$ cat src/rtl/cnn_ofm_writer_if.sv
// Pixel-stream and output-memory bus of the cnn ofm writer.
// slave: the writer. master: the conv engine plus the output fm store.
interface cnn_ofm_writer_if #(
  parameter int unsigned Tm_p     = 1,
  parameter int unsigned DATA_W_p = 16,
  parameter int unsigned ADDR_W_p = 4
);
  // Pixel beat stream from the conv engine.
  logic                     valid;
  logic                     ready;
  logic [Tm_p*DATA_W_p-1:0] data;

  // Write port towards the output feature-map memory.
  logic                     mem_we;
  logic                     mem_ready;
  logic [ADDR_W_p-1:0]      mem_addr;
  logic [Tm_p*DATA_W_p-1:0] mem_data;

  modport master (
    output valid, data, mem_ready,
    input  ready, mem_we, mem_addr, mem_data
  );

  modport slave (
    input  valid, data, mem_ready,
    output ready, mem_we, mem_addr, mem_data
  );
endinterface

$ cat src/rtl/cnn_ofm_writer.sv
// Output-side receiver for the cnn conv engine. Accumulates NPASS_p input-channel passes of an
// R_p x C_p tile of Tm_p-lane pixels in a local buffer, then drains the finished tile to the
// output feature-map memory, once per Tm_p-channel tile, for all M_p/Tm_p tiles of a layer.
// Build option: define CNN_OFM_SAT_EN for saturating lane adds (default: wrap modulo 2^DATA_W_p).
module cnn_ofm_writer #(
  parameter int unsigned M_p      = 1,
  parameter int unsigned R_p      = 4,
  parameter int unsigned C_p      = 4,
  parameter int unsigned Tm_p     = 1,
  parameter int unsigned NPASS_p  = 1,
  parameter int unsigned DATA_W_p = 16
) (
  input  logic            clk_i,
  input  logic            reset_i,
  input  logic            start_i,
  cnn_ofm_writer_if.slave bus,
  output logic            busy_o,
  output logic            done_o
);

  localparam int unsigned NumPix   = R_p * C_p;
  localparam int unsigned NumTiles = M_p / Tm_p;
  localparam int unsigned NumWords = NumTiles * NumPix;
  localparam int unsigned AddrW    = (NumWords > 1) ? $clog2(NumWords) : 1;
  localparam int unsigned PixW     = (NumPix > 1) ? $clog2(NumPix) : 1;
  localparam int unsigned PassW    = (NPASS_p > 1) ? $clog2(NPASS_p) : 1;
  localparam int unsigned TileW    = (NumTiles > 1) ? $clog2(NumTiles) : 1;
  localparam int unsigned BeatW    = Tm_p * DATA_W_p;

  localparam logic [PixW-1:0]  PixLast  = PixW'(NumPix - 1);
  localparam logic [PassW-1:0] PassLast = PassW'(NPASS_p - 1);
  localparam logic [TileW-1:0] TileLast = TileW'(NumTiles - 1);

  typedef enum logic [1:0] {StIdle, StAccum, StDrain, StDone} state_e;

  state_e             state_q;
  logic [PixW-1:0]    pix_q;
  logic [PassW-1:0]   pass_q;
  logic [TileW-1:0]   mtile_q;
  logic               ready_q;
  logic               mem_we_q;
  logic [AddrW-1:0]   mem_addr_q;
  logic [BeatW-1:0]   mem_data_q;
  logic               busy_q;
  logic               done_q;

  // Partial-sum tile; never reset, pass 0 overwrites every pixel.
  logic [BeatW-1:0]   tile_buf_q [NumPix];

  logic               beat_fire;
  logic               mem_fire;
  logic               pix_last;
  logic               pass_first;
  logic               pass_last;
  logic               tile_last;
  logic [PixW-1:0]    pix_inc;
  logic [BeatW-1:0]   cur_word;
  logic [BeatW-1:0]   acc_word;

  // One lane add; the carry-out bit of the widened sum is the true sign.
  function automatic logic [DATA_W_p-1:0] lane_add(input logic [DATA_W_p-1:0] a,
                                                   input logic [DATA_W_p-1:0] b);
    logic [DATA_W_p:0] sum;
    sum = {a[DATA_W_p-1], a} + {b[DATA_W_p-1], b};
`ifdef CNN_OFM_SAT_EN
    if (sum[DATA_W_p] != sum[DATA_W_p-1]) begin
      return sum[DATA_W_p] ? {1'b1, {(DATA_W_p-1){1'b0}}} : {1'b0, {(DATA_W_p-1){1'b1}}};
    end
`endif
    return sum[DATA_W_p-1:0];
  endfunction

  // Pixel-word address: tile base plus raster pixel index.
  function automatic logic [AddrW-1:0] word_addr(input logic [TileW-1:0] tile,
                                                 input logic [PixW-1:0]  pix);
    return AddrW'(tile * NumPix + pix);
  endfunction

  // ready_q is only ever set in ACCUM and mem_we_q only in DRAIN.
  assign beat_fire  = bus.valid & ready_q;
  assign mem_fire   = mem_we_q & bus.mem_ready;
  assign pix_last   = (pix_q == PixLast);
  assign pass_first = (pass_q == '0);
  assign pass_last  = (pass_q == PassLast);
  assign tile_last  = (mtile_q == TileLast);
  assign pix_inc    = pix_q + 1'b1;
  assign cur_word   = tile_buf_q[pix_q];

  // Per-lane next partial sum for the pixel addressed by the current beat.
  always_comb begin
    acc_word = '0;
    for (int unsigned t = 0; t < Tm_p; t++) begin
      acc_word[t*DATA_W_p +: DATA_W_p] = pass_first ? bus.data[t*DATA_W_p +: DATA_W_p]
          : lane_add(cur_word[t*DATA_W_p +: DATA_W_p], bus.data[t*DATA_W_p +: DATA_W_p]);
    end
  end

  // Buffer update as a single-cycle read-modify-write, so back-to-back beats to the same pixel
  // always see the previous sum.
  always_ff @(posedge clk_i) begin
    if (beat_fire) begin
      tile_buf_q[pix_q] <= acc_word;
    end
  end

  // Control FSM with registered handshake, memory and status outputs.
  always_ff @(posedge clk_i or negedge reset_i) begin
    if (!reset_i) begin
      state_q    <= StIdle;
      pix_q      <= '0;
      pass_q     <= '0;
      mtile_q    <= '0;
      ready_q    <= 1'b0;
      mem_we_q   <= 1'b0;
      mem_addr_q <= '0;
      mem_data_q <= '0;
      busy_q     <= 1'b0;
      done_q     <= 1'b0;
    end else begin
      unique case (state_q)
        StIdle: begin
          if (start_i) begin
            state_q <= StAccum;
            pix_q   <= '0;
            pass_q  <= '0;
            mtile_q <= '0;
            ready_q <= 1'b1;
            busy_q  <= 1'b1;
          end
        end

        StAccum: begin
          if (beat_fire) begin
            if (!pix_last) begin
              pix_q <= pix_inc;
            end else begin
              pix_q <= '0;
              if (!pass_last) begin
                pass_q <= pass_q + 1'b1;
              end else begin
                // Final beat of the tile: present word 0 next cycle. With a one-pixel tile
                // word 0 is the sum being written right now, so forward it.
                pass_q     <= '0;
                state_q    <= StDrain;
                ready_q    <= 1'b0;
                mem_we_q   <= 1'b1;
                mem_addr_q <= word_addr(mtile_q, '0);
                mem_data_q <= (NumPix == 1) ? acc_word : tile_buf_q[0];
              end
            end
          end
        end

        StDrain: begin
          // Address and data only move on an accepted write, so stalls hold them.
          if (mem_fire) begin
            if (!pix_last) begin
              pix_q      <= pix_inc;
              mem_addr_q <= word_addr(mtile_q, pix_inc);
              mem_data_q <= tile_buf_q[pix_inc];
            end else begin
              pix_q      <= '0;
              mem_we_q   <= 1'b0;
              mem_addr_q <= '0;
              mem_data_q <= '0;
              if (tile_last) begin
                state_q <= StDone;
                busy_q  <= 1'b0;
                done_q  <= 1'b1;
              end else begin
                state_q <= StAccum;
                mtile_q <= mtile_q + 1'b1;
                ready_q <= 1'b1;
              end
            end
          end
        end

        StDone: begin
          state_q <= StIdle;
          mtile_q <= '0;
          done_q  <= 1'b0;
        end

        default: begin
          state_q <= StIdle;
        end
      endcase
    end
  end

  assign bus.ready    = ready_q;
  assign bus.mem_we   = mem_we_q;
  assign bus.mem_addr = mem_addr_q;
  assign bus.mem_data = mem_data_q;
  assign busy_o       = busy_q;
  assign done_o       = done_q;

endmodule

$ cat src/flat_wrapper.sv
// flat-port wrapper written by rule: the top's interface ports become plain ports
module cnn_ofm_writer_flat 
#(
  parameter int unsigned M_p      = 1,
  parameter int unsigned R_p      = 4,
  parameter int unsigned C_p      = 4,
  parameter int unsigned Tm_p     = 1,
  parameter int unsigned NPASS_p  = 1,
  parameter int unsigned DATA_W_p = 16
)
  (clk_i, reset_i, start_i, busy_o, done_o, bus_valid, bus_data, bus_mem_ready, bus_ready, bus_mem_we, bus_mem_addr, bus_mem_data);
  cnn_ofm_writer_if #(.Tm_p(Tm_p), .DATA_W_p(DATA_W_p), .ADDR_W_p(4)) bus_i ();
  input  logic clk_i;
  input  logic reset_i;
  input  logic start_i;
  output logic busy_o;
  output logic done_o;
  input wire logic [$bits(bus_i.valid)-1:0] bus_valid;
  input wire logic [$bits(bus_i.data)-1:0] bus_data;
  input wire logic [$bits(bus_i.mem_ready)-1:0] bus_mem_ready;
  output wire logic [$bits(bus_i.ready)-1:0] bus_ready;
  output wire logic [$bits(bus_i.mem_we)-1:0] bus_mem_we;
  output wire logic [$bits(bus_i.mem_addr)-1:0] bus_mem_addr;
  output wire logic [$bits(bus_i.mem_data)-1:0] bus_mem_data;
  assign bus_i.valid = bus_valid;
  assign bus_i.data = bus_data;
  assign bus_i.mem_ready = bus_mem_ready;
  assign bus_ready = bus_i.ready;
  assign bus_mem_we = bus_i.mem_we;
  assign bus_mem_addr = bus_i.mem_addr;
  assign bus_mem_data = bus_i.mem_data;
  cnn_ofm_writer #(.M_p(M_p), .R_p(R_p), .C_p(C_p), .Tm_p(Tm_p), .NPASS_p(NPASS_p), .DATA_W_p(DATA_W_p)) u_core (.clk_i(clk_i), .reset_i(reset_i), .start_i(start_i), .bus(bus_i), .busy_o(busy_o), .done_o(done_o));
endmodule
$ cat config.mk
export PLATFORM = ihp-sg13g2
export DESIGN_NAME = cnn_ofm_writer_flat
export DESIGN_NICKNAME = d
export VERILOG_FILES = /design/src/rtl/cnn_ofm_writer_if.sv /design/src/rtl/cnn_ofm_writer.sv /design/src/flat_wrapper.sv
export SDC_FILE = /design/constraint.sdc
export NUM_CORES = 1
export LEC_CHECK = 0
export CAP_MARGIN = 10
export CELL_PAD_IN_SITES_DETAIL_PLACEMENT = 1
export CELL_PAD_IN_SITES_GLOBAL_PLACEMENT = 2
export CORE_MARGIN = 20
export CORE_UTILIZATION = 51
export CTS_CLUSTER_DIAMETER = 60
export CTS_CLUSTER_SIZE = 6
export DETAILED_ROUTE_END_ITERATION = 10
export DONT_BUFFER_PORTS = 1
export GPL_TIMING_DRIVEN = 1
export HOLD_SLACK_MARGIN = 0.03
export PLACE_DENSITY_LB_ADDON = 0.1
export SLEW_MARGIN = 40
export SYNTH_ARGS = -nofsm -noshare
export SYNTH_HDL_FRONTEND = slang
export SYNTH_SLANG_ARGS = --single-unit
export TNS_END_PERCENT = 10
$ cat constraint.sdc
create_clock -name clk_i -period 4.25 [get_ports clk_i]
set_clock_uncertainty 0.15 [all_clocks]
set_input_delay 1.275 -clock clk_i [delete_from_list [all_inputs] [get_ports clk_i]]
set_output_delay 1.275 -clock clk_i [all_outputs]
set_load 0.005 [all_outputs]
==> results of run 1 <==
synth_stat cells (19+ instances only):
cell type,count
sg13g2_nand2_1,39
sg13g2_a22oi_1,24
sg13g2_buf_4,24
sg13g2_mux2_1,284
sg13g2_mux4_1,38
sg13g2_dfrbpq_1,286
sg13g2_inv_1,19
sg13g2_a21oi_1,24
sg13g2_nand3_1,34
sg13g2_buf_1,40
sg13g2_nor2_1,34
sg13g2_buf_2,32
sg13g2_nand2b_1,21
sg13g2_o21ai_1,26
layout make-up:
type	count	area, um^2	area share
Inverter	21	122	0.00424
Tie cell	256	1860	0.0649
Sequential cell	286	14000	0.489
Timing Repair Buffer	84	610	0.0213
Multi-Input combinational cell	600	9240	0.323
Clock inverter	4	23.6	0.000824
Clock buffer	66	2780	0.0969
flip-flops by register name, indices dropped and copies added (netlist names):
name                 count
u_core.done_o            1
u_core.bus.ready         1
u_core.tile_buf_q      256
u_core.pix_q             4
u_core.state_q           2
u_core.bus.mem_addr      4
u_core.bus.mem_data     16
u_core.bus.mem_we        1
u_core.busy_o            1
kinds of logic after synthesis:
kind of cell    share of synthesized area
other cells                      0.000294
mux                                 0.267
compound gates                     0.0360
buf+inv                            0.0587
xor+xnor                         0.000587
simple gates                       0.0703
flops                               0.567
worst max-delay path, delay by kind of cell:
kind          cells  cell delay (ps)
buf+inv           1              360
simple gates      2              960
mux               1              210
power groups by stage:
| stage | clock (mW) | combinational [mW] | sequential (mW) |
|---|---|---|---|
| 2_1_floorplan | 0 | 1.42 | 4.88 |
| 3_3_place_gp | 0 | 1.63 | 5.00 |
| 3_5_place_dp | 0 | 1.65 | 5.01 |
| 4_1_cts | 3.00 | 1.66 | 4.99 |
| 5_1_grt | 3.10 | 1.80 | 5.04 |
| 6_report | 2.98 | 1.65 | 4.98 |
worst max-delay path by stage:
| stage | cells past startpoint | slack, ps | end |
|---|---|---|---|
| final | 4 | 1500 | u_core.tile_buf_q[12][11] |
| after global placement | 4 | 1190 | u_core.tile_buf_q[12][14] |
| after floorplan | 7 | 1940 | u_core.tile_buf_q[14][10] |
| after global routing | 4 | 1400 | u_core.tile_buf_q[12][0] |
| after CTS | 4 | 1490 | u_core.tile_buf_q[12][11] |
| after detailed placement | 4 | 1130 | u_core.tile_buf_q[12][7] |
layer usage:
| metal | part of all wire | wire, um |
|---|---|---|
| Metal2 | 0.50 | 23100 |
| Metal3 | 0.49 | 22500 |
| Metal4 | 0.0065 | 297 |
| Metal5 | 0 | 0 |
stage by stage:
step | area, um^2 | cells | setup WS, ps | utilization
after detailed placement | 25800 | 1247 | 1130 | 0.546
after global placement | 25800 | 1247 | 1190 | 0.546
final | 28600 | 1317 | 1500 | 0.605
after floorplan | 26600 | 1275 | 1940 | -
after CTS | 28600 | 1317 | 1490 | 0.605
after global routing | 28600 | 1317 | 1400 | 0.605
==> results by stage, run 1 <==
Synth:
- Among all flip-flop cells after synthesis, the most frequent one is sg13g2_dfrbpq_1.
- The share of the Yosys chip area taken by registers is 0.567.
- The total of warnings raised by yosys is 1.
- The synthesized netlist contains 36 unique library cells.
- The fraction of post-synthesis cell area in the top cell type by area is 0.567.
- The synthesized cell area is around 25000 um^2.
- Summed over all instances, the cell type with the most area after synthesis is sg13g2_dfrbpq_1.
- The average instance in the mapped netlist occupies 24.2 um^2.
- The post-synthesis sequential element count is approximately 290.
- After technology mapping, the gate count stands at between 1000 and 1500.
- By area the synthesized netlist is led by sg13g2_dfrbpq_1, sg13g2_mux2_1, sg13g2_mux4_1.

Power and ir drop:
- The leakage power summed over all cells is 1260 nW.
- The clock network power share is 0.310.
- The power per cell area is 336 nW/um^2.
- The internal power contribution is roughly 7.7 mW.
- The net switching fraction of the power is 0.198.
- The maximum vdd drop is slightly below 4 mV.
- Of the total power, registers draw 0.518.
- In this run the power spent charging and discharging nets is between 1.5 and 2 mW.
- Of the total power, combinational logic draws 0.172.
- The completed layout was analyzed and its total power is 9.62 mW.

Global route:
- Entering global routing, the biggest net connects 31 pins.
- For this run, the total global-route usage over all layers was measured as 0.0904.
- The residual overflow from global routing is 0.
- In the global route stage, Metal2 resource usage came out at 0.205.
- The number of antenna violations at the first check in global routing is 0.
- The number of global-route vias before repair is about 9200.
- The layer flagged by global routing as most heavily used is Metal2.
- The global-route track usage on Metal3 is 0.160.
- The first global-routing pass estimated just over 70000 um of wire.
- The fraction of Metal4 tracks used by global routing is 0.000382.

Layout:
- The number of antenna diodes in the final layout is 0.
- The net count reported at finish is ~1300.
- Leaving out fill and tap cells, the most frequent cell in the layout is sg13g2_dfrbpq_1.
- The area growth from synthesis to layout is 15.9%.
- The layout has between 2000 and 3000 filler cells.
- The share of cells above drive strength 1 is 0.0630.
- In the layout the commonest cells are sg13g2_dfrbpq_1, sg13g2_mux2_1, sg13g2_tiehi.

Die:
- The initial standard-cell utilization of the core is 0.522.
- The die is ~260 um tall.
- The top-level port count is 45.
- The core region is between 40000 and 50000 um^2.
- The well-tap cell count is 0.
- The floorplan step defined a die boundary enclosing approximately 68000 um^2.
- The row count is 57.
- The floorplan step set the die width to around 260 um.

Routing:
- The routed design has 46000 um of wire.
- The remaining antenna violation count after routing is 0.
- In the routed layout, each cell is associated on average with a via count of slightly above 6.
- After detailed routing, the number of remaining DRC violations is 0.
- The routed via count is ~8100.
- Dividing the detail-routed wire length by the instance count gives between 30 and 40 um.
- The DRC violation total after the first TritonRoute iteration is about 320.
- The first TritonRoute pass finished after 4 iterations.

Flow run:
- The max-cap violation count is 0.

Worst hold path:
- The path category of the worst min-delay check is flip-flop to flip-flop.
- The worst hold path passes through 2 cells.
- For hold timing, the worst endpoint is u_core.bus.mem_addr[1].
- In this run the most critical hold path is launched from u_core.bus.mem_addr[1].

Timing:
- Setup repair after global routing left no endpoint under its margin.
- The final hold violation count is 0.
- The measured slew at the worst slew-check pin is ~970 ps.
- Across all hold checks on the routed design, the worst slack comes to ~150 ps.
- The final setup TNS is 0 ps.
- The relative slew slack is 0.615.
- Derived from the worst setup path, the maximum achievable clock frequency is ~360 MHz.
- The number of max-fanout violations in the final report came to 0.
- The worst path needs between 2000 and 3000 ps of the cycle, external delays included.
- The max-slew violation count is 0.
- In the finished design, the share of the clock period the worst path needs comes to 0.648.
- The final-report setup violation count is 0.

Worst setup path:
- The element type at the critical path start is an input pin.
- On the critical path, the stage with the largest delay is an instance of sg13g2_nor4_1.
- The top fanout value on the critical path is 8.
- STA classifies the critical path endpoint as a flip-flop.
- The end of the worst register-to-register path is u_core.bus.mem_data[7].
- By startpoint and endpoint, the worst setup path is classified as input pin to flip-flop.
- The endpoint required time on the critical path is about 4300 ps.
- In this design, the stage delay of the slowest critical-path cell is a little over 800 ps.
- At the worst endpoint, the arrival time is between 2000 and 3000 ps.
- The slack of the worst reg-to-reg path is between 1500 and 2000 ps.
- The cell count of the worst reg-to-reg path is 9.
- Walking the worst path, the cells encountered are nand2_1 > nor4_1 > buf_1 > mux2_1.
- The startpoint identified for the worst register-to-register timing path is u_core.pix_q[1].
- In this run the worst setup path begins at bus_valid.

CTS:
- In this run, post-CTS hold repair placed 0 buffers.
- In this run the number of H-tree levels came out at 3.
- The number of post-CTS setup repair buffers is 0.
- The buffer cell driving the clock tree root is sg13g2_buf_8.
- After clock tree synthesis, the repair step resized 0 gates.
- Clock latency on the worst-skew pair, taken at its later pin, is about 330 ps.
- The TritonCTS clock tree is done.
- After clock tree synthesis, the clock-pin slew on the worst setup and hold paths is ~20 ps.
- The clock sink total is between 200 and 300.
- The maximum clock insertion buffer count is 3.
- The number of clock buffers inserted by TritonCTS is between 50 and 60.

Placement:
- After legalization and detailed placement, the total HPWL measured about 34000 um.
- Routability-driven placement finished with a final weighted congestion of between 0.5 and 0.6.
- The port buffer count is 0.

Outcome:
- The run finished with clean final reports.
Power figures use the tool's default switching activity.
==> run 2: changes to the inputs <==
--- a/config.mk
+++ b/config.mk
@@ -5,11 +5,12 @@
 export SDC_FILE = /design/constraint.sdc
 export NUM_CORES = 1
 export LEC_CHECK = 0
+export ABC_AREA = 1
 export CAP_MARGIN = 10
 export CELL_PAD_IN_SITES_DETAIL_PLACEMENT = 1
 export CELL_PAD_IN_SITES_GLOBAL_PLACEMENT = 2
 export CORE_MARGIN = 20
-export CORE_UTILIZATION = 51
+export CORE_UTILIZATION = 38
 export CTS_CLUSTER_DIAMETER = 60
 export CTS_CLUSTER_SIZE = 6
 export DETAILED_ROUTE_END_ITERATION = 10
==> constraint.sdc (replaced) <==
create_clock -name clk_i -period 2.34 [get_ports clk_i]
set_clock_uncertainty 0.15 [all_clocks]
set_input_delay 0.702 -clock clk_i [delete_from_list [all_inputs] [get_ports clk_i]]
set_output_delay 0.702 -clock clk_i [all_outputs]
set_load 0.005 [all_outputs]
==> results by stage, run 2 <==
Synth:
- Ranked by total cell area, the synthesized netlist is headed by sg13g2_dfrbpq_1, sg13g2_nand2_1, sg13g2_o21ai_1.
- The top cell type by total area after synthesis is sg13g2_dfrbpq_1.
- The fraction of post-synthesis cell area in the top cell type by area is 0.572 (+0.00528).
- The cell count after synthesis is 1531 (+50%).
- The total of warnings raised by yosys is 1 (unchanged).
- The area fraction in compound gates after synthesis is 0.137 (+0.101).
- The number of distinct standard cells referenced by the synthesized netlist is 27 (-25%).
- The synthesized cell area is 24500 um^2 (-0.92%).
- The post-synthesis sequential element count is 286 (unchanged).
- The area fraction in and, or, nand and nor cells after synthesis is 0.231 (+0.160).
- The mean instance size in the synthesized netlist is 16.0 um^2 (-34%).
- The portion of the post-synthesis area used by sequential elements came to 0.572 (+0.00528).
- The share of synthesized area spent on multiplexers was 0.000741 (-0.266).
- The most used flip-flop cell after synthesis is sg13g2_dfrbpq_1.
- Ranked by instance count, the synthesized netlist is headed by sg13g2_nand2_1, sg13g2_dfrbpq_1, sg13g2_o21ai_1.
- By area, the combinational part of the netlist is dominated by simple AND/OR/NAND/NOR gates.
- The dominant cell by count in the synthesized netlist is sg13g2_nand2_1.
- The synthesized-area fraction occupied by xor and xnor cells came to 0.00119 (+0.000598).

Routing:
- The average wire length per cell after detail routing came to 30.5 um (-13%).
- The vias per cell is 5.80 (-5.3%).
- The aggregate routed wire length is 59100 um (+29%).
- The routed via count is 11200 (+39%).
- The DRC violation total after the first TritonRoute iteration is 447 (+38%).
- The remaining antenna violation count after routing is 0 (unchanged).
- The total iterations of the first detailed-routing run came to 6 (+2).
- The number of remaining DRC errors came to 0 (unchanged).

Layout:
- Relative to the synthesized area, the layout overhead comes to 20.7%.
- The post-layout instance area is 29600 um^2 (+3.2%).
- The register with the most flip-flops in the final layout is u_core.tile_buf_q.
- The number of filler cells placed in the layout is 4322 (+64%).
- The antenna diode instance count is 0 (unchanged).
- The flip-flop count of the largest register, all copies and words added is 256 (unchanged).
- The top cell types in the final layout, fill and taps aside, are sg13g2_nand2_1, sg13g2_dfrbpq_1, sg13g2_o21ai_1.
- Leaving out fill and tap cells, the most frequent cell in the layout is sg13g2_nand2_1.
- The final standard cell utilization of the core is 0.468 (-0.137).
- The net count reported at finish is 1944 (+46%).
- The share of cells above drive strength 1 is 0.0656 (+0.00254).

Worst setup path:
- The worst setup path is of the flip-flop to flip-flop kind.
- The launch instance of the worst register-to-register path is u_core.pix_q[0].
- The end of the worst register-to-register path is u_core.tile_buf_q[4][1].
- The element type at the critical path start is a flip-flop.
- The endpoint required time on the critical path is 2390 ps (-1920 ps).
- The delay of the slowest cell on the worst path is 280 ps (-530 ps).
- STA classifies the critical path endpoint as a flip-flop.
- The largest individual stage delay along the critical path comes from the cell sg13g2_dfrbpq_1.
- The cell count of the worst reg-to-reg path was 7 (-2).
- The data arrival time of the worst path is 2050 ps (-760 ps).
- The top fanout value on the critical path came to 8 (unchanged).
- The slack of the worst reg-to-reg path is 330 ps (-1520 ps).
- The signal on the critical path passes through buf_8 > nor2_2 > buf_2 > nor2b_2 > nand2_2 > buf_1 > o21ai_1.

CTS:
- The number of post-CTS setup repair buffers is 0 (unchanged).
- The number of levels the H-tree was split into is 3 (unchanged).
- The cell sitting at the root of the clock tree is a sg13g2_buf_8.
- The clock transition at the registers of the reported paths is 20 ps (about the same).
- The total of hold buffers inserted after clock tree synthesis is 0 (unchanged).
- The maximum clock insertion buffer count is 3 (unchanged).
- The insertion delay of the later-clocked pin in the worst-skew pair is 340 ps (about the same).
- The number of clock buffers inserted by TritonCTS is 60 (+3.4%).
- The number of gates resized after CTS was 0 (unchanged).
- TritonCTS built the clock tree.
- The clock sink total is 286 (unchanged).

Global route:
- The global-route track usage on Metal3 was 0.148 (-0.0120).
- The fraction of Metal4 tracks used by global routing was 0 (-0.000382).
- The busiest layer in global routing is Metal2.
- The number of global-route vias before repair is 11800 (+29%).
- The total routing resource utilization after global routing is 0.0899 (-0.000547).
- The maximum number of pins on one net before global-route repair came to 31 (unchanged).
- The residual overflow from global routing came to 0 (unchanged).
- The first-pass GRT wire length is 87900 um (+25%).
- The Metal2 capacity usage during global routing is 0.219 (+0.0131).
- The number of antenna violations at the first check in global routing is 0 (unchanged).

Worst hold path:
- The number of cells traversed by the worst hold path is 2 (unchanged).
- The capture endpoint of the worst hold path is u_core.tile_buf_q[2][10].
- The min-delay analysis places its worst path in the category flip-flop to flip-flop.
- The launch instance of the worst min-delay path is u_core.tile_buf_q[2][10].

Power and ir drop:
- The internal power contribution came to 13.3 mW (+72%).
- The power per cell area is 596 nW/um^2 (+78%).
- The sequential cell fraction of total power is 0.511 (-0.007).
- The total power after layout came to 17.6 mW (+83%).
- The clock network power share came to 0.317 (+0.007).
- The switching component of the power is 4.34 mW (+130%).
- The net switching fraction of the power was 0.246 (+0.0484).
- The combinational share of power was 0.172 (about the same).
- The leakage power summed over all cells is 2090 nW (+66%).
- The maximum vdd drop was 22.7 mV (+480%).

Die:
- The overall die area is 86300 um^2 (+28%).
- The top-level port count was 45 (unchanged).
- The row count is 66 (+16%).
- The area of the core region came to 63200 um^2 (+33%).
- The initial standard-cell utilization of the core was 0.387 (-0.134).
- The height of the die is 294 um (+13%).
- The die width is 294 um (+13%).
- The well-tap cell count came to 0 (unchanged).

Timing:
- The final-report setup violation count is 0 (unchanged).
- Derived from the worst setup path, the maximum achievable clock frequency is about 500 MHz.
- The part of the cycle the worst path needs is 0.858.
- The shortest clock period the worst path allows after layout is ~2000 ps.
- Setup repair after global routing left no endpoint under its margin.
- The worst hold slack after final layout is 137 ps (-13.2 ps).
- The measured slew at the worst slew-check pin came to 346 ps (-620 ps).
- The number of max-fanout violations in the final report is 0 (unchanged).
- The relative slew slack came to 0.862 (+0.247).
- The final hold violation count is 0 (unchanged).
- The final setup TNS came to 0 ps (unchanged).
- The max-slew violation count was 0 (unchanged).

Placement:
- The port buffer count is 0 (unchanged).
- The final RePlAce weighted congestion is 0.453 (-11%).
- The half-perimeter wire length after placement is 44800 um (+31%).
- The post-placement cell area is 26700 um^2 (+3.2%).

Outcome:
- The flow ran to the end, and the final reports show no timing, DRC or antenna violations.

Flow run:
- The max-cap violation count is 0 (unchanged).
## run 2: metal layers
metal / wire length [um] / part of all wire
Metal5: 7 / 0.00012
Metal2: 31400 / 0.53
Metal3: 26900 / 0.46
Metal4: 793 / 0.013
## run 2: area by class of cell
type                            count  area, um^2  area share
Clock buffer                       69        2850      0.0963
Clock inverter                      7        39.9     0.00135
Inverter                           37         218     0.00736
Multi-Input combinational cell   1088        9050       0.306
Sequential cell                   286       14000       0.474
Tie cell                          256        1860      0.0628
Timing Repair Buffer              194        1540      0.0520
## run 2: critical path, delay by kind of cell, from the launching register on
| kind | cells | cell delay [ps] |
|---|---|---|
| AO/OA/AOI/OAI | 1 | 120 |
| AND/OR/NAND/NOR | 3 | 710 |
| buffers and inverters | 3 | 600 |
| flip-flops | 1 | 280 |
## run 2: how the worst max path moves through the flow
stage | to | startpoint | slack, ps | cells after the start
after floorplan | u_core.bus.mem_data[0] | bus_mem_ready | 610 | 10
after global placement | u_core.tile_buf_q[7][11] | bus_valid | 280 | 6
after detailed placement | u_core.tile_buf_q[7][11] | bus_valid | 260 | 6
after CTS | u_core.tile_buf_q[4][15] | u_core.pix_q[0] | 320 | 7
after global routing | u_core.tile_buf_q[4][15] | u_core.pix_q[0] | 200 | 7
final | u_core.tile_buf_q[4][1] | u_core.pix_q[0] | 330 | 7
## run 2: logic make-up (layout without fill, tap and decap cells)
| family | count (synthesis) | count (layout) |
|---|---|---|
| flops | 286 | 286 |
| compound gates | 357 | 357 |
| other cells | 1 | 256 |
| xor+xnor | 2 | 2 |
| simple gates | 728 | 728 |
| buf+inv | 156 | 307 |
| mux | 1 | 1 |
## run 2: per-stage QoR
step	cells	worst slack, ps
after detailed placement	1861	262
after floorplan	1786	608
final	1937	333
after global placement	1861	278
after CTS	1937	318
after global routing	1937	201
## run 2: power by group through the flow
stage | combinational [mW] | clock (mW) | sequential [mW]
2_1_floorplan | 2.12 | 0 | 8.77
3_3_place_gp | 2.95 | 0 | 9.06
3_5_place_dp | 3.01 | 0 | 9.07
4_1_cts | 3.04 | 5.63 | 9.02
5_1_grt | 3.41 | 5.83 | 9.11
6_report | 3.03 | 5.59 | 9.00
==> run 3: changes to the inputs <==
--- a/config.mk
+++ b/config.mk
@@ -6,15 +6,15 @@
 export NUM_CORES = 1
 export LEC_CHECK = 0
 export ABC_AREA = 1
+export BUFFER_PORTS_ARGS = -buffer_cell sg13g2_buf_2
 export CAP_MARGIN = 10
 export CELL_PAD_IN_SITES_DETAIL_PLACEMENT = 1
 export CELL_PAD_IN_SITES_GLOBAL_PLACEMENT = 2
 export CORE_MARGIN = 20
-export CORE_UTILIZATION = 38
+export CORE_UTILIZATION = 37
 export CTS_CLUSTER_DIAMETER = 60
 export CTS_CLUSTER_SIZE = 6
 export DETAILED_ROUTE_END_ITERATION = 10
-export DONT_BUFFER_PORTS = 1
 export GPL_TIMING_DRIVEN = 1
 export HOLD_SLACK_MARGIN = 0.03
 export PLACE_DENSITY_LB_ADDON = 0.1
==> results by stage, run 3 (same netlist as run 2, synthesis figures left out) <==
Outcome:
- The run finished with clean final reports.

Layout:
- The library cells used most frequently in the layout, excluding fill and tap cells, are sg13g2_nand2_1, sg13g2_dfrbpq_1, sg13g2_o21ai_1.
- The antenna diode instance count is 0 (unchanged).
- The share of cells above drive strength 1 was 0.0883 (+0.0227).
- The flip-flop count of the largest register, all copies and words added came to 256 (unchanged).
- The register with the most flip-flops is u_core.tile_buf_q.
- The final instance count without filler cells came to 1983 (+2.4%).
- The area growth from synthesis to layout is 22.5%.
- The net count reported at finish is 1990 (+2.4%).
- The library cell used most frequently in the layout, excluding fill and tap cells, is sg13g2_nand2_1.

Worst setup path:
- The endpoint type of the worst setup path is a flip-flop.
- The worst setup path is launched from a flip-flop.
- The cell type group with the largest total delay on the critical path is simple AND/OR/NAND/NOR gates.
- The top fanout value on the critical path is 8 (unchanged).
- The delay of the slowest cell on the worst path came to 280 ps (about the same).
- The number of buffer and inverter instances along the worst setup path is 4 (+1).
- The data arrival time of the worst path is 2060 ps (about the same).
- The critical path goes through buf_2 > inv_1 > nor2_2 > inv_1 > nor2_2 > nand2_2 > buf_1 > o21ai_1.
- The library cell contributing the largest single delay on the critical path is sg13g2_dfrbpq_1.
- The endpoint required time on the critical path came to 2400 ps (about the same).
- The critical path class is flip-flop to flip-flop.

Timing:
- The peak clock frequency supported by timing is 499 MHz (about the same).
- The max-slew violation count came to 0 (unchanged).
- Setup repair after global routing left no endpoint under its margin.
- The number of max-fanout violations in the final report is 0 (unchanged).
- The relative slew slack was 0.859 (-0.00349).
- The final hold violation count is 0 (unchanged).
- The part of the cycle the worst path needs is 0.857 (about the same).
- The measured slew at the worst slew-check pin came to 355 ps (+8.74 ps).
- The final setup TNS is 0 ps (unchanged).
- The shortest clock period the worst path allows after layout came to 2010 ps (-0.725 ps).
- The final-report setup violation count was 0 (unchanged).

CTS:
- The number of clock buffers inserted by TritonCTS is 59 (-1.7%).
- The number of gates resized after CTS was 0 (unchanged).
- The maximum clock insertion buffer count is 3 (unchanged).
- The number of levels the H-tree was split into is 3 (unchanged).
- The insertion delay of the later-clocked pin in the worst-skew pair is 350 ps (about the same).
- The number of post-CTS setup repair buffers is 0 (unchanged).
- The clock transition at the registers of the reported paths was 20 ps (about the same).
- The total of hold buffers inserted after clock tree synthesis came to 0 (unchanged).
- The clock sink total is 286 (unchanged).
- The buffer cell driving the clock tree root is sg13g2_buf_8.
- TritonCTS built the clock tree.

Global route:
- The layer flagged by global routing as most heavily used is Metal2.
- The number of antenna violations at the first check in global routing is 0 (unchanged).
- The number of global-route vias before repair is 12100 (+1.8%).
- The fraction of Metal4 tracks used by global routing was 0.000916 (+0.000916).
- The maximum number of pins on one net before global-route repair is 9 (-71%).
- The Metal2 capacity usage during global routing is 0.202 (-0.0164).
- The first-pass GRT wire length came to 88300 um (+0.47%).
- The residual overflow from global routing is 0 (unchanged).
- The total routing resource utilization after global routing is 0.0864 (-0.00342).
- The global-route track usage on Metal3 came to 0.148 (about the same).

Routing:
- The Metal3 wire length came to 27500 um (+2.4%).
- The routed length on Metal4 is 579 um (-27%).
- The routed via count is 11200 (-0.45%).
- The vias per cell is 5.64 (-2.8%).
- The average wire length per cell after detail routing is 29.6 um (-2.9%).
- The aggregate routed wire length was 58700 um (-0.62%).
- The Metal2 wire length was 30600 um (-2.6%).
- The number of remaining DRC errors is 0 (unchanged).
- The total iterations of the first detailed-routing run was 4 (-2).
- The remaining antenna violation count after routing came to 0 (unchanged).
- The DRC violation total after the first TritonRoute iteration is 355 (-21%).

Placement:
- The half-perimeter wire length after placement was 44500 um (-0.56%).
- The number of cells after detailed placement was 1908 (+2.5%).
- The final RePlAce weighted congestion is 0.456 (+0.71%).
- The port buffer count came to 44 (+44).

Die:
- The top-level port count is 45 (unchanged).
- The die width is 297 um (+1.2%).
- The height of the die was 297 um (+1.2%).
- The overall die area was 88400 um^2 (+2.3%).
- The area of the core region is 65000 um^2 (+2.9%).
- The initial standard-cell utilization of the core is 0.376 (-0.0108).
- The row count was 67 (+1.5%).
- The well-tap cell count is 0 (unchanged).

Power and ir drop:
- The leakage power summed over all cells came to 2170 nW (+3.8%).
- The maximum vdd drop is 9.15 mV (-60%).
- The total power after layout is 17.6 mW (+0.14%).
- The power per cell area is 588 nW/um^2 (-1.3%).

Worst hold path:
- The path class of the tightest hold or removal check is flip-flop to flip-flop.

Flow run:
- The max-cap violation count was 0 (unchanged).
## run 3: cell types whose count changed in the layout (fill, tap and decap cells not counted)
cell	change
sg13g2_buf_2	+45
sg13g2_buf_4	+5
sg13g2_buf_1	-4
sg13g2_inv_1	+2
sg13g2_buf_8	-1
sg13g2_inv_2	-1
## run 3: worst min-delay path: stages, from the launching register on
cell and delay [ps]:
sg13g2_dfrbpq_1 170, sg13g2_nand2_1 40, sg13g2_o21ai_1 40
## run 3: final timing paths
path	from	to	slack (ps)	depth (start not counted)
worst max-delay path	u_core.pix_q[0]	u_core.tile_buf_q[1][4]	330	8
worst min-delay path	u_core.tile_buf_q[2][0]	u_core.tile_buf_q[2][0]	140	2
worst max register to register	u_core.pix_q[0]	u_core.tile_buf_q[1][4]	330	8
worst min register to register	u_core.tile_buf_q[2][0]	u_core.tile_buf_q[2][0]	140	2
max in group asynchronous	reset_i	u_core.bus.mem_data[6]	1130	3
min in group asynchronous	reset_i	u_core.bus.mem_we	440	1
## run 3: layout make-up
| class | instances | area (um^2) |
|---|---|---|
| Clock buffer | 67 | 2800 |
| Clock inverter | 8 | 43.5 |
| Fill cell | 4490 | 35000 |
| Inverter | 37 | 218 |
| Multi-Input combinational cell | 1088 | 9050 |
| Sequential cell | 286 | 14000 |
| Tie cell | 256 | 1860 |
| Timing Repair Buffer | 241 | 2010 |
## run 3: through the flow
step / area [um^2] / util / hold slack (ps) / setup slack, ps
6_report: 30000 / 0.461 / 136 / 334
5_1_grt: 30000 / 0.461 / 148 / 139
4_1_cts: 30000 / 0.461 / 139 / 283
3_5_place_dp: 27200 / 0.417 / 131 / 302
3_3_place_gp: 27200 / 0.417 / 127 / 316
2_1_floorplan: 26300 / - / 118 / 608
## run 3: power breakdown
| part | internal, mW | switching, mW | total [mW] |
|---|---|---|---|
| combinational | 1.12 | 2.08 | 3.20 |
| sequential | 8.42 | 0.519 | 8.94 |
| clock | 3.80 | 1.72 | 5.52 |
| total | 13.3 | 4.32 | 17.6 |
## run 3: metal layers
metal | up-vias | part of all wire
Metal2 | 5134 | 0.52
Metal3 | 104 | 0.47
Metal1 | 5945 | -
Metal4 | 6 | 0.0099
Metal5 | - | 0.00041
